File: src/rtl/cla_slice_sequencer_if.sv
// Operand/result bus of the sliced wide adder.
// Handshake: a transfer happens on a rising clk edge where valid && ready are both 1; the
// sender holds its payload stable while valid is high and ready is low; ready may depend on state only.
interface cla_slice_sequencer_if #(
    parameter int WIDTH = 16
);
    logic             in_valid;
    logic             in_ready;
    logic [WIDTH-1:0] a;
    logic [WIDTH-1:0] b;
    logic             cin;
    logic             out_valid;
    logic             out_ready;
    logic [WIDTH-1:0] sum;
    logic             cout;
    logic             zero;
    logic             busy;

    modport slave (
        input  in_valid, a, b, cin, out_ready,
        output in_ready, out_valid, sum, cout, zero, busy
    );

    modport master (
        output in_valid, a, b, cin, out_ready,
        input  in_ready, out_valid, sum, cout, zero, busy
    );
endinterface

File: src/rtl/cla_slice_sequencer.sv
// Wide adder built from one 4-bit carry-lookahead cell reused once per slice,
// LSB slice first, with the slice carry chained through a register.
module carrylook (
    input  logic [3:0] a_i,
    input  logic [3:0] b_i,
    input  logic       cin_i,
    output logic [3:0] s_o,
    output logic       cout_o
);
    logic [3:0] g;
    logic [3:0] p;
    logic [4:0] c;

    always_comb begin
        g    = a_i & b_i;
        p    = a_i ^ b_i;
        c[0] = cin_i;
        c[1] = g[0] | (p[0] & cin_i);
        c[2] = g[1] | (p[1] & g[0]) | (p[1] & p[0] & cin_i);
        c[3] = g[2] | (p[2] & g[1]) | (p[2] & p[1] & g[0]) | (p[2] & p[1] & p[0] & cin_i);
        c[4] = g[3] | (p[3] & g[2]) | (p[3] & p[2] & g[1]) | (p[3] & p[2] & p[1] & g[0])
             | (p[3] & p[2] & p[1] & p[0] & cin_i);
        s_o    = p ^ c[3:0];
        cout_o = c[4];
    end
endmodule

module cla_slice_sequencer #(
    parameter int WIDTH = 16
) (
    input  logic                   clk,
    input  logic                   rst_n,
    cla_slice_sequencer_if.slave   bus,
    output logic [1:0]             dbg_state_o
);
    localparam int NSLICE = WIDTH / 4;
    localparam int IDXW   = (NSLICE > 1) ? $clog2(NSLICE) : 1;

    typedef enum logic [1:0] {
        ST_IDLE = 2'd0,
        ST_RUN  = 2'd1,
        ST_DONE = 2'd2
    } state_e;

    state_e             state_q, state_d;
    logic [IDXW-1:0]    idx_q, idx_d;
    logic               carry_q, carry_d;
    logic [WIDTH-1:0]   a_q, a_d;
    logic [WIDTH-1:0]   b_q, b_d;
    logic [WIDTH-1:0]   sum_q, sum_d;

    logic [3:0]         slice_a;
    logic [3:0]         slice_b;
    logic [3:0]         slice_s;
    logic               slice_cout;
    logic               last_slice;
    logic               in_ready_w;
    logic               out_valid_w;

    assign slice_a    = a_q[{idx_q, 2'b00} +: 4];
    assign slice_b    = b_q[{idx_q, 2'b00} +: 4];
    assign last_slice = (idx_q == IDXW'(NSLICE - 1));

    carrylook u_cla (
        .a_i    (slice_a),
        .b_i    (slice_b),
        .cin_i  (carry_q),
        .s_o    (slice_s),
        .cout_o (slice_cout)
    );

    always_comb begin
        state_d     = state_q;
        idx_d       = idx_q;
        carry_d     = carry_q;
        a_d         = a_q;
        b_d         = b_q;
        sum_d       = sum_q;
        in_ready_w  = 1'b0;
        out_valid_w = 1'b0;
        unique case (state_q)
            ST_IDLE: begin
                in_ready_w = 1'b1;
                if (bus.in_valid) begin
                    a_d     = bus.a;
                    b_d     = bus.b;
                    carry_d = bus.cin;
                    idx_d   = '0;
                    state_d = ST_RUN;
                end
            end
            ST_RUN: begin
                sum_d[{idx_q, 2'b00} +: 4] = slice_s;
                carry_d                    = slice_cout;
                if (last_slice) begin
                    state_d = ST_DONE;
                end else begin
                    idx_d = idx_q + IDXW'(1);
                end
            end
            ST_DONE: begin
                out_valid_w = 1'b1;
                if (bus.out_ready) begin
                    state_d = ST_IDLE;
                end
            end
            default: state_d = ST_IDLE;
        endcase
    end

    always_ff @(posedge clk) begin
        if (!rst_n) begin
            state_q <= ST_IDLE;
            idx_q   <= '0;
            carry_q <= 1'b0;
            a_q     <= '0;
            b_q     <= '0;
            sum_q   <= '0;
        end else begin
            state_q <= state_d;
            idx_q   <= idx_d;
            carry_q <= carry_d;
            a_q     <= a_d;
            b_q     <= b_d;
            sum_q   <= sum_d;
        end
    end

    // After the last slice the carry register holds the MSB carry, so it doubles as cout.
    assign bus.in_ready  = in_ready_w;
    assign bus.out_valid = out_valid_w;
    assign bus.sum       = sum_q;
    assign bus.cout      = carry_q;
    assign bus.zero      = out_valid_w && (sum_q == '0);
    assign bus.busy      = (state_q != ST_IDLE);
    assign dbg_state_o   = state_q;
endmodule

File: src/flat_wrapper.sv
// flat-port wrapper written by rule: the top's interface ports become plain ports
module cla_slice_sequencer_flat 
#(
    parameter int WIDTH = 16
)
  (clk, rst_n, dbg_state_o, bus_in_valid, bus_a, bus_b, bus_cin, bus_out_ready, bus_in_ready, bus_out_valid, bus_sum, bus_cout, bus_zero, bus_busy);
  cla_slice_sequencer_if #(.WIDTH(WIDTH)) bus_i ();
  input  logic clk;
  input  logic rst_n;
  output logic [1:0] dbg_state_o;
  input wire logic [$bits(bus_i.in_valid)-1:0] bus_in_valid;
  input wire logic [$bits(bus_i.a)-1:0] bus_a;
  input wire logic [$bits(bus_i.b)-1:0] bus_b;
  input wire logic [$bits(bus_i.cin)-1:0] bus_cin;
  input wire logic [$bits(bus_i.out_ready)-1:0] bus_out_ready;
  output wire logic [$bits(bus_i.in_ready)-1:0] bus_in_ready;
  output wire logic [$bits(bus_i.out_valid)-1:0] bus_out_valid;
  output wire logic [$bits(bus_i.sum)-1:0] bus_sum;
  output wire logic [$bits(bus_i.cout)-1:0] bus_cout;
  output wire logic [$bits(bus_i.zero)-1:0] bus_zero;
  output wire logic [$bits(bus_i.busy)-1:0] bus_busy;
  assign bus_i.in_valid = bus_in_valid;
  assign bus_i.a = bus_a;
  assign bus_i.b = bus_b;
  assign bus_i.cin = bus_cin;
  assign bus_i.out_ready = bus_out_ready;
  assign bus_in_ready = bus_i.in_ready;
  assign bus_out_valid = bus_i.out_valid;
  assign bus_sum = bus_i.sum;
  assign bus_cout = bus_i.cout;
  assign bus_zero = bus_i.zero;
  assign bus_busy = bus_i.busy;
  cla_slice_sequencer #(.WIDTH(WIDTH)) u_core (.clk(clk), .rst_n(rst_n), .bus(bus_i), .dbg_state_o(dbg_state_o));
endmodule
File: config.mk
export PLATFORM = asap7
export DESIGN_NAME = cla_slice_sequencer_flat
export DESIGN_NICKNAME = d
export VERILOG_FILES = /design/src/rtl/cla_slice_sequencer_if.sv /design/src/rtl/cla_slice_sequencer.sv /design/src/flat_wrapper.sv
export SDC_FILE = /design/constraint.sdc
export NUM_CORES = 1
export LEC_CHECK = 0
export ABC_AREA = 1
export BUFFER_PORTS_ARGS = -buffer_cell BUFx2_ASAP7_75t_R
export CAP_MARGIN = 5
export CORE_MARGIN = 0.75
export CORE_UTILIZATION = 30
export CORNER = TC
export CTS_CLUSTER_SIZE = 30
export DETAILED_ROUTE_END_ITERATION = 10
export GPL_ROUTABILITY_DRIVEN = 0
export PLACE_DENSITY = 0.58
export SLEW_MARGIN = 20
export SYNTH_ARGS = -nofsm -noshare
export SYNTH_HDL_FRONTEND = slang
export SYNTH_SLANG_ARGS = --single-unit
File: constraint.sdc
# times in ps, capacitances in fF
create_clock -name clk -period 390 [get_ports clk]
set_input_delay 117 -clock clk [delete_from_list [all_inputs] [get_ports clk]]
set_output_delay 117 -clock clk [all_outputs]
set_load 0.5 [all_outputs]
## Word-level counts from Yosys, hierarchy flattened

Index checks and enable logic that the tools add are counted.

- Add/sub/neg operators: 2
- Eq/ne operators: 7
- Shifts and indexed selects: 4
- Muxes and demuxes: 12
- Bitwise gates (word level): 29
- Reductions and logical operators: 9

Operators by type and width:

| operator | number |
|---|---|
| $shiftx A16 B5 Y4 | 2 |
| $and A1 B1 Y1 | 16 |
| $bwmux W16 | 1 |
| $logic_not A16 Y1 | 1 |
| $shift A4 B6 Y16 const A | 1 |
| $shiftx A4 B6 Y16 | 1 |
| $mux W2 | 5 |
| $or A1 B1 Y1 | 10 |
| $xor A4 B4 Y4 | 2 |
| $ne A2 B2 Y1 const B | 3 |
| $neg A4 Y6 | 1 |
| $pmux W2 S3 | 1 |
| $reduce_and A3 Y1 | 2 |
| $and A4 B4 Y4 | 1 |
| $eq A2 B2 Y1 const B | 2 |
| $pmux W2 S2 | 1 |
| $reduce_and A2 Y1 | 2 |
| $reduce_bool A2 Y1 | 2 |
| $mux W1 | 3 |
| $add A2 B1 Y2 const B | 1 |
| $eq A2 B1 Y1 const B | 1 |
| $logic_not A2 Y1 | 1 |
| $ne A2 B1 Y1 const B | 1 |
| $pmux W1 S2 | 1 |
| $logic_and A1 B1 Y1 | 1 |

- Flip-flop bits (word level): 53
- Input port bits: 37
- Output and inout port bits: 23

## Logic depth before layout (Yosys ltp)

Gate-level depths: netlist of the first run.

- Depth after elaboration: 9
- Mapped depth: 13
- Gate-level depth less buffers: 11

## Modules after synthesis

Synthesis of the first run repeated with hierarchy kept, for this count alone.

- Cell total of the unflattened synthesis: 358
- Area, all modules: 44.104 µm²

By module, submodules not included:

| module | times used | cells an instance | area each (µm²) |
|---|---|---|---|
| cla_slice_sequencer | 1 | 339 | 42.034 |
| carrylook | 1 | 19 | 2.070 |

## Worst setup path before layout of the first run

No wires, ideal clock.

- Path type: register -> register
- From: register u_core.idx_q[0]
- To: register u_core.sum_q[5], in the netlist u_core.bus.sum[5]
- Arrival time: 344.0 ps
- Setup slack: 25.6 ps
- Cell stages (with the launch flop): 11
- Period minus slack after synthesis: 364.4 ps
- Path through: DFFHQNx1 > BUFx12f > INVx4 > BUFx12f > NAND2x1 > OA22x2 > OA211x2 > FAx1 > INVx1 > FAx1 > AO22x1

- Cells in the longest elaborated chain, start to end: 9
- Elaborated cells on any way between the ends: 24

Ends and longest elaborated chain:

| element | RTL line | source |
|---|---|---|
| start: declaration | cla_slice_sequencer.sv:46 | `logic [IDXW-1:0] idx_q, idx_d;` |
| start signal: assignment | cla_slice_sequencer.sv:121 | `idx_q <= idx_d;` |
| $shiftx A16 B5 Y4, on equally long branches | cla_slice_sequencer.sv:60, cla_slice_sequencer.sv:61 |  |
| $xor A4 B4 Y4 or $and A4 B4 Y4 (tied branches) | cla_slice_sequencer.sv:16, cla_slice_sequencer.sv:15 |  |
| $and A1 B1 Y1 | cla_slice_sequencer.sv:20 | `c[3] = g[2] \| (p[2] & g[1]) \| (p[2] & p[1] & g[0]) \| (p[2] & p[1] & p[0] & cin_i);` |
| $or A1 B1 Y1 or $and A1 B1 Y1 (tied branches) (2 in a row) | cla_slice_sequencer.sv:20 |  |
| $or A1 B1 Y1 | cla_slice_sequencer.sv:20 |  |
| $xor A4 B4 Y4 | cla_slice_sequencer.sv:23 | `s_o = p ^ c[3:0];` |
| $shiftx A4 B6 Y16 | cla_slice_sequencer.sv:93 | `sum_d[{idx_q, 2'b00} +: 4] = slice_s;` |
| $bwmux W16 (*) | cla_slice_sequencer.sv:93 |  |
| end signal: assignment | cla_slice_sequencer.sv:125 | `sum_q <= sum_d;` |
| end: declaration | cla_slice_sequencer.sv:50 | `logic [WIDTH-1:0] sum_q, sum_d;` |

Mark *: on every way between the ends. The rest lies on a longest branch, timed or not.
A chain may end at the register's enable or synchronous reset.

## Worst setup path after layout of the first run

- From: register u_core.idx_q[1]
- To: register u_core.sum_q[15], in the netlist u_core.bus.sum[15]

The elaborated chain is that of the path after synthesis.

==> results of run 1 <==
==> per-stage QoR <==
step	power [mW]	setup slack, ps	hold slack (ps)	instances
detailed placement	0.2814	25.91	71.05	475
CTS	0.3827	25.51	70.40	483
finish	0.3806	25.68	70.83	483
global placement	0.2809	33.08	71.50	475
global route	0.3927	10.20	73.89	483
floorplan	0.2616	25.56	68.04	336
==> worst reg2reg max path: stages, from the launching register on <==
cell and delay (ps):
DFFHQNx1 62, BUFx3 37, NAND2x1 30, INVx1 23, NAND2x1 10, OA211x2 41
FAx1 25, INVx1 25, AOI21x1 20, NAND2x1 16, OAI21x1 16, XOR2x2 35
AOI21x1 15
==> worst paths after layout <==
check / from / to / slack (ps) / depth (start not counted)
setup / recovery: u_core.idx_q[1]$_SDFFE_PN0P_ / u_core.bus.sum[15]$_SDFFE_PN0P_ / 26 / 12
setup reg to reg: u_core.idx_q[1]$_SDFFE_PN0P_ / u_core.bus.sum[15]$_SDFFE_PN0P_ / 26 / 12
hold / removal: u_core.bus.sum[6]$_SDFFE_PN0P_ / u_core.bus.sum[6]$_SDFFE_PN0P_ / 71 / 2
hold reg to reg: u_core.bus.sum[6]$_SDFFE_PN0P_ / u_core.bus.sum[6]$_SDFFE_PN0P_ / 71 / 2
==> per-layer routing <==
metal  wire (µm)  share of wire, %  track usage, %
M2           387                46           15.58
M3           364                43           10.53
M4            58               6.9           1.863
M5            33               3.9           1.907
M6             0                 0               0
M7             0                 0               0
==> final cells by class <==
cell class                 count  area, µm²
multi-input combinational    197      20.70
tap                           86      2.508
sequential                    53      15.45
clock buffer                   7      1.064
inverter                      68      3.047
fill                         678      87.16
clock inverter                 1    0.07290
timing repair buffer          71      5.409
==> sequential cells by signal (all words and copies together) (netlist names) <==
name / flops
u_core.idx_q: 2
u_core.dbg_state_o: 2
u_core.a_q: 16
u_core.bus.sum: 16
u_core.b_q: 16
u_core.bus.cout: 1
==> power by group through the flow <==
stage               Sequential, mW  Clock [mW]  Combinational [mW]
CTS                          0.182       0.108              0.0924
global placement             0.189           0              0.0916
detailed placement           0.189           0              0.0922
global route                 0.183       0.113              0.0970
finish                       0.182       0.107              0.0914
floorplan                    0.187           0              0.0745
==> cells in the mapped netlist, drive strengths merged <==
| cell type | count | share of area (%) |
|---|---|---|
| AND2 | 6 | 1.3 |
| AND3 | 1 | 0.21 |
| AND4 | 4 | 1.0 |
| AND5 | 1 | 0.28 |
| AO21 | 7 | 1.5 |
| AO22 | 3 | 0.96 |
| AOI21 | 17 | 4.8 |
| BUF | 18 | 4.3 |
| DFFHQN | 53 | 38 |
| FA | 2 | 1.0 |
| INV | 68 | 7.4 |
| NAND2 | 24 | 5.5 |
| NOR2 | 26 | 6.1 |
| OA21 | 22 | 5.5 |
| OA211 | 34 | 9.7 |
| OA22 | 1 | 0.36 |
| OAI21 | 7 | 2.0 |
| OAI22 | 4 | 1.4 |
| OR3 | 34 | 7.3 |
| XNOR2 | 1 | 0.39 |
| XOR2 | 3 | 1.2 |
==> kinds of logic after synthesis <==
family | share of synthesized area, %
AO/OA/AOI/OAI | 26.22
flip-flops | 37.71
XOR/XNOR | 1.601
AND/OR/NAND/NOR | 21.70
adder cells (fa/ha/maj) | 0.9961
buffers and inverters | 11.78
==> summary.md, run 1 <==
| Metric | Value |
|---|---|
| Worst skew pair latency | slightly below 60 ps |
| Syn nets | 375 |
| IO Count | 60 |
| Pwr dens | 7886 nW/µm² |
| Worst Skew | 3.826 ps |
| Relative slew slack | 63.63% |
| CTS tree | built |
| Crit-path max cell delay | 62 ps |
| Die Area | ~170 µm² |
| Worst setup SP type | register |
| Final Cycle Share | 93.42% |
| Gr ovfl total | 0 |
| Final setup viols | 0 |
| Pin count of the biggest net entering global routing | 38 |
| Max Cap Viol | 0 |
| Layout cell share with drive strength beyond 1 | 39.04% |
| Detailed-route wire length | 844 µm |
| Post-CTS Setup Inserts | 0 |
| CP Cell Sequence | BUFx3 -> NAND2x1 -> INVx1 -> NAND2x1 -> OA211x2 -> FAx1 -> INVx1 -> AOI21x1 -> NAND2x1 -> OAI21x1 -> XOR2x2 -> AOI21x1 |
| H-Tree Depth | 2 |
| Die X | 13.19 µm |
| Crit path DAT | roughly 410 ps |
| Avg Cell Area, Syn | around 0.12 µm² |
| Ant. Diodes | 0 |
| Top delay family on crit path | compound AO/OA/AOI/OAI gates |
| HP Class | reg -> reg |
| Flops & latches, synth | 53 |
| Port bufs | 59 |
| Crit path kind | reg -> reg |
| Pre-antenna DRT Iters | 4 |
| Yosys Warn Count | 1 |
| Placed Area | 47.12 µm² |
| Core area | 135.4 µm² |
| Nets | 435 |
| Peak Freq | 2745 MHz |
| Post-Route Setup TNS | 0 ps |
| Comb power frac | 24.0% |
| Crit-path max FO | 10 |
| Commonest non-fill, non-tap cell in the layout | INVx1 |
| Slew Viols, Final | 0 |
| Hold Fails Final Rpt | 0 |
| Min Tclk post-route | 364.3 ps |
| Crit-path slowest cell | DFFHQNx1 |
| Die Height | roughly 13 µm |
| Worst Path Required | 436 ps |
| Hold Buf Count CTS | 0 |
| RSZ-0062 raised after global routing | no |
| Row count | 43 |
| Register area share after synthesis | a little under two fifths |
| P_leak | 42.33 nW |
| Residual DRC | 0 |
| Peak supply drop | around 1.8 mV |
| Wire length per cell | 1.747 µm |
| Critical path endpoint category | register |
| Initial Utilization | 30.26% |
| Commonest non-fill, non-tap cells in the layout | INVx1 (65), BUFx2 (59), DFFHQNx1 (53) |
| Detail Placement HPWL | 652.5 µm |
| WP buf/inv | 3 |
| Layout Utilization | 35.64% |
| Final Cell Area | between 40 and 50 µm² |
| Synth cell types | 29 |
| Cell mode on critical path | NAND2x1 |
| Cell count after synthesis | 336 |
| Clock power frac | 28.1% |
| Vias per cell | 6.110 |
| Switching Share | 28.56% |
| Pint | 0.2719 mW |
| Vias in the first global route | 2826 |
| DRT iter0 DRCs | 114 |
| Vias | around 3000 |
| Psw | 0.1087 mW |
| Area Overhead vs Synth | 17.75% |
| Seq pwr share | between 40% and 50% |
| Tightest Pin Transition | 116.4 ps |
| Number of buffers created by CTS | 5 |
| CTS clk-pin slew, worst paths | between 30 and 40 ps |
| Post-route ant nets | 0 |
| Post-Syn Area | 40.98 µm² |
| Sink Count | 53 |
| First-pass GRT wire length | 1.369 mm |
| Total global-route track usage | roughly 6.1% |
| CTS max path bufs | 2 |
| Root buffer cell | BUFx4 |
| Status | finished, final reports clean |
| Post_cts resized | 0 |
No activity file was read; power rests on OpenSTA's default activity.
==> run 2, diff against run 1 <==
CELL_PAD_IN_SITES_DETAIL_PLACEMENT = 2   (was unset)
CELL_PAD_IN_SITES_GLOBAL_PLACEMENT = 2   (was unset)
PLACE_DENSITY = 0.79   (was 0.58)
==> run 2 against run 1 <==
Against the previous run:
- first-iteration DRC count shrank 34%
- power shrank 5.2%
- sequential power is essentially flat
- wire length grew 8.2%
- clock skew grew 0.82 ps
- setup slack lost 6.7 ps
- cell count shrank 0.62%
- cell area shrank 1.1%
- critical path type unchanged
- register-to-register slack lost 7 ps
- clock power shrank 19%
==> summary.md, run 2 (same netlist as run 1, synthesis figures left out) <==
| Metric | Value |
|---|---|
| Status | finished, final reports clean |
| Slew Viols, Final | 0 |
| Worst Skew | between 4 and 5 ps |
| Worst setup SP type | register |
| Area Overhead vs Synth | 16.47% |
| Die X | 13.19 µm |
| Detail Placement HPWL | 756.7 µm |
| Worst skew pair latency | 60 ps |
| Peak Freq | approximately 2700 MHz |
| Core area | between 100 and 150 µm² |
| Sink Count | 53 |
| Tightest Pin Transition | approximately 100 ps |
| Layout cell share with drive strength beyond 1 | between 30% and 40% |
| Clock power frac | 24.1% |
| Pre-antenna DRT Iters | 3 |
| Wire length per cell | 1.902 µm |
| Commonest non-fill, non-tap cell in the layout | INVx1 |
| DRT iter0 DRCs | 75 |
| CTS tree | built |
| Post_cts resized | 0 |
| Total global-route track usage | 6.600% |
| Peak supply drop | 1.480 mV |
| Pint | approximately 0.25 mW |
| Pin count of the biggest net entering global routing | 35 |
| CTS clk-pin slew, worst paths | 30 ps |
| HP Class | reg -> reg |
| Final Cycle Share | around 95% |
| Critical path endpoint category | register |
| Worst Path Required | 436 ps |
| Comb power frac | around a quarter |
| Fin Hold WS | 69.81 ps |
| CTS max path bufs | 2 |
| Crit-path max FO | 7 |
| Residual DRC | 0 |
| Gr ovfl total | 0 |
| Post-Route Setup TNS | 0 ps |
| IO Count | 60 |
| Vias | 2952 |
| Relative slew slack | 68.12% |
| Port bufs | 59 |
| Root buffer cell | BUFx4 |
| Switching Share | 30.13% |
| Min Tclk post-route | approximately 370 ps |
| Final Non-Filler Cells | 480 |
| Placed insts | 473 |
| Crit path DAT | ~420 ps |
| Die Height | 13.19 µm |
| RSZ-0062 raised after global routing | no |
| Hold Buf Count CTS | 0 |
| Hold Fails Final Rpt | 0 |
| Detailed-route wire length | 913 µm |
| Row count | 43 |
| Placed Area | 46.95 µm² |
| Die Area | 173.9 µm² |
| H-Tree Depth | 2 |
| Vias per cell | 6.150 |
| Psw | 0.1087 mW |
| Post-CTS Setup Inserts | 0 |
| Initial Utilization | 30.26% |
| Layout Utilization | a little over a third |
| First-pass GRT wire length | 1.488 mm |
| Crit path kind | reg -> reg |
| Vias in the first global route | 3073 |
| Number of buffers created by CTS | 5 |
| Nets | 433 |
| Ant. Diodes | 0 |
| Post-route ant nets | 0 |
| P_leak | 41.47 nW |
| Pwr dens | 7557 nW/µm² |
| Commonest non-fill, non-tap cells in the layout | INVx1 (65), BUFx2 (59), DFFHQNx1 (53) |
| Final setup viols | 0 |
| Final Cell Area | 47.73 µm² |
| Max Cap Viol | 0 |
| Seq pwr share | 50.6% |
## run 2: cell types whose count changed in the layout (fill, tap and decap cells not counted), sizes merged
| cell | previous run | this run |
|---|---|---|
| BUF | 78 | 75 |
## run 2: power by group through the flow
stage / clock, mW / combinational (mW) / sequential [mW]
finish: 0.0869 / 0.0913 / 0.183
global route: 0.0932 / 0.0967 / 0.183
floorplan: 0 / 0.0745 / 0.187
global placement: 0 / 0.0910 / 0.189
detailed placement: 0 / 0.0922 / 0.190
CTS: 0.0883 / 0.0924 / 0.183
## run 2: final cells by class
type | instances | area [µm²]
clock buffers | 6 | 0.7144
clock inverters | 1 | 0.07290
inverters | 68 | 3.047
well taps | 86 | 2.508
fillers | 819 | 87.68
flip-flops and latches | 53 | 15.45
repair buffers | 69 | 5.234
multi-input cells | 197 | 20.70
## run 2: per-stage QoR
stage / setup slack (ps) / total power, mW
global route: 7.094 / 0.3732
floorplan: 25.56 / 0.2616
finish: 19.02 / 0.3608
CTS: 19.83 / 0.3635
detailed placement: 21.00 / 0.2818
global placement: 31.54 / 0.2804
## run 2: critical path, cell delays in order, from the launching register on
cell and delay [ps]:
DFFHQNx1 83, INVx2 21, BUFx3 32, OR3x1 32
OA211x2 41, FAx1 22, INVx1 25, AOI21x1 19
NAND2x1 16, OAI21x1 15, XOR2x2 35, AOI21x1 14
## run 2: final timing paths
check	start	endpoint	slack, ps	cells past startpoint
setup / recovery	u_core.idx_q[1]$_SDFFE_PN0P_	u_core.bus.sum[15]$_SDFFE_PN0P_	19	11
hold / removal	u_core.bus.sum[6]$_SDFFE_PN0P_	u_core.bus.sum[6]$_SDFFE_PN0P_	70	2
setup reg to reg	u_core.idx_q[1]$_SDFFE_PN0P_	u_core.bus.sum[15]$_SDFFE_PN0P_	19	11
hold reg to reg	u_core.bus.sum[6]$_SDFFE_PN0P_	u_core.bus.sum[6]$_SDFFE_PN0P_	70	2
## run 2: per-layer routing
layer	track usage (%)	routed length, µm	vias up	part of all wire [%]
M1	-	-	1214	-
M7	0	0	-	0
M2	14.82	398	1601	44
M4	1.909	41	33	4.5
M3	13.53	448	104	49
M5	1.788	25	0	2.7
M6	0	0	0	0
==> run 3, diff against run 2 <==
CTS_BUF_LIST = BUFx4_ASAP7_75t_R BUFx8_ASAP7_75t_R   (was unset)
==> run 3 against run 2 <==
Against the previous run:
- first-iteration DRC count increased by 13%
- utilization decreased by 0.11 points
- clock-buffer cell count decreased by 1
- die area unchanged
- sequential share of layout area increased by 0.099 points
- maximum frequency increased by 0.13%
- cell area decreased by 0.31%
- hold slack about the same
- highest routed layer unchanged
==> summary.md, run 3 (same netlist as run 1, synthesis figures left out) <==
| Metric | Value |
|---|---|
| Relative slew slack | 68.88% |
| Commonest non-fill, non-tap cell in the layout | INVx1 |
| Layout Utilization | between 30% and 40% |
| Hold Buf Count CTS | 0 |
| Commonest non-fill, non-tap cells in the layout | INVx1 (65), BUFx2 (59), DFFHQNx1 (53) |
| Slew Viols, Final | 0 |
| RSZ-0062 raised after global routing | no |
| Fillers | 822 |
| Area Overhead vs Synth | 16.12% |
| Pwr dens | between 7000 and 8000 nW/µm² |
| Status | finished, final reports clean |
| Psw | roughly 0.11 mW |
| Number of buffers created by CTS | 5 |
| Post-route ant nets | 0 |
| Clock power frac | ~22% |
| Worst skew pair latency | 60 ps |
| Highest Signal Layer | M5 |
| Worst Path Required | about 440 ps |
| Total global-route track usage | 6.616% |
| H-Tree Depth | 2 |
| Hold Fails Final Rpt | 0 |
| Worst Slack Setup Final | 19.49 ps |
| M2 WL | 399 µm |
| Seq pwr share | 52.1% |
| Wire length per cell | about 1.9 µm |
| Multi-input gate area | 20.70 µm² |
| Min Tclk post-route | 370.5 ps |
| Comb power frac | 26.0% |
| DRT iter0 DRCs | 85 |
| Residual DRC | 0 |
| Hold Startpoint | u_core.bus.sum[6]$_SDFFE_PN0P_ |
| Gr ovfl total | 0 |
| Row count | between 40 and 50 |
| Critical path endpoint category | register |
| Post-CTS Setup Inserts | 0 |
| CTS tree | built |
| Peak supply drop | 1.478 mV |
| Layout cell share with drive strength beyond 1 | 38.58% |
| Die Height | 13.19 µm |
| CTS max path bufs | 2 |
| Detail Placement HPWL | 756.7 µm |
| P_leak | 41.22 nW |
| Root buffer cell | BUFx4 |
| CTS clk-pin slew, worst paths | between 30 and 40 ps |
| Vias | about 3000 |
| Pin count of the biggest net entering global routing | 35 |
| Tightest Pin Transition | 99.57 ps |
| Pre-antenna DRT Iters | 3 |
| Vias per cell | 6.154 |
| Nets | approximately 430 |
| Post-Route Setup TNS | 0 ps |
| Reg area | approximately 15 µm² |
| Pint | 0.2420 mW |
| Crit path kind | reg -> reg |
| Peak Freq | 2699 MHz |
| Ant. Diodes | 0 |
| Die Area | 173.9 µm² |
| Die X | 13.19 µm |
| Final Cycle Share | 95.00% |
| DP Worst Slack | 21.00 ps |
| IO Count | 60 |
| Crit path DAT | 416 ps |
| Critical path origin | u_core.idx_q[1]$_SDFFE_PN0P_ |
| Initial Utilization | 30.26% |
| HP Class | reg -> reg |
| Placed insts | 473 |
| Detailed-route wire length | 917 µm |
| M3 wire len | 451 µm |
| Crit-path max FO | 7 |
| Max Cap Viol | 0 |
| Vias in the first global route | 3069 |
| Switching Share | 30.97% |
| Final Non-Filler Cells | 480 |
| Worst setup SP type | register |
| Sink Count | 53 |
| Core area | 135.4 µm² |
| RR Startpoint | u_core.idx_q[1]$_SDFFE_PN0P_ |
| Worst Skew | 4.656 ps |
| Final setup viols | 0 |
| Port bufs | 59 |
| Post_cts resized | 0 |
| First-pass GRT wire length | 1.491 mm |
| M4 WL | ~40 µm |
==> run 3: cell types whose count changed in the layout (fill, tap and decap cells not counted), sizes merged <==
cell and change:
BUF -1, INV +1
==> run 3: critical path, cell delays in order (launching register included) <==
cell and delay (ps):
DFFHQNx1 83, INVx2 21, BUFx3 32, OR3x1 32
OA211x2 41, FAx1 22, INVx1 25, AOI21x1 19
NAND2x1 16, OAI21x1 15, XOR2x2 35, AOI21x1 14
==> run 3: layout make-up <==
class | count | share of cell area, %
Clock buffer | 5 | 1.072
Clock inverter | 2 | 0.2757
Inverter | 68 | 6.403
Multi-Input combinational cell | 197 | 43.50
Sequential cell | 53 | 32.48
Tap cell | 86 | 5.270
Timing Repair Buffer | 69 | 11.00
==> run 3: routing by layer <==
metal  GRT usage [%]  up-vias
M7                 0        -
M6                 0        0
M5             1.836        0
M4             1.886       33
M3             13.54      102
M2             14.86     1605
M1                 -     1214
==> run 3: metrics by stage <==
step	total power, mW	hold WS [ps]	cell area [µm²]
after floorplan	0.2616	68.04	40.98
after global placement	0.2804	71.29	46.95
after detailed placement	0.2818	71.61	46.95
after CTS	0.3534	71.06	47.59
after global routing	0.3631	73.89	47.59
final	0.3506	69.81	47.59
==> run 3: power groups by stage <==
| stage | registers (mW) | logic, mW | clock network (mW) |
|---|---|---|---|
| 6_report | 0.183 | 0.0912 | 0.0768 |
| 5_1_grt | 0.183 | 0.0967 | 0.0831 |
| 4_1_cts | 0.183 | 0.0925 | 0.0782 |
| 3_5_place_dp | 0.190 | 0.0922 | 0 |
| 3_3_place_gp | 0.189 | 0.0910 | 0 |
| 2_1_floorplan | 0.187 | 0.0745 | 0 |
==> run 3: final timing paths <==
path	slack, ps	depth (start not counted)	endpoint
setup / recovery	19	11	u_core.bus.sum[15]$_SDFFE_PN0P_
hold / removal	70	2	u_core.bus.sum[6]$_SDFFE_PN0P_
setup reg to reg	19	11	u_core.bus.sum[15]$_SDFFE_PN0P_
hold reg to reg	70	2	u_core.bus.sum[6]$_SDFFE_PN0P_
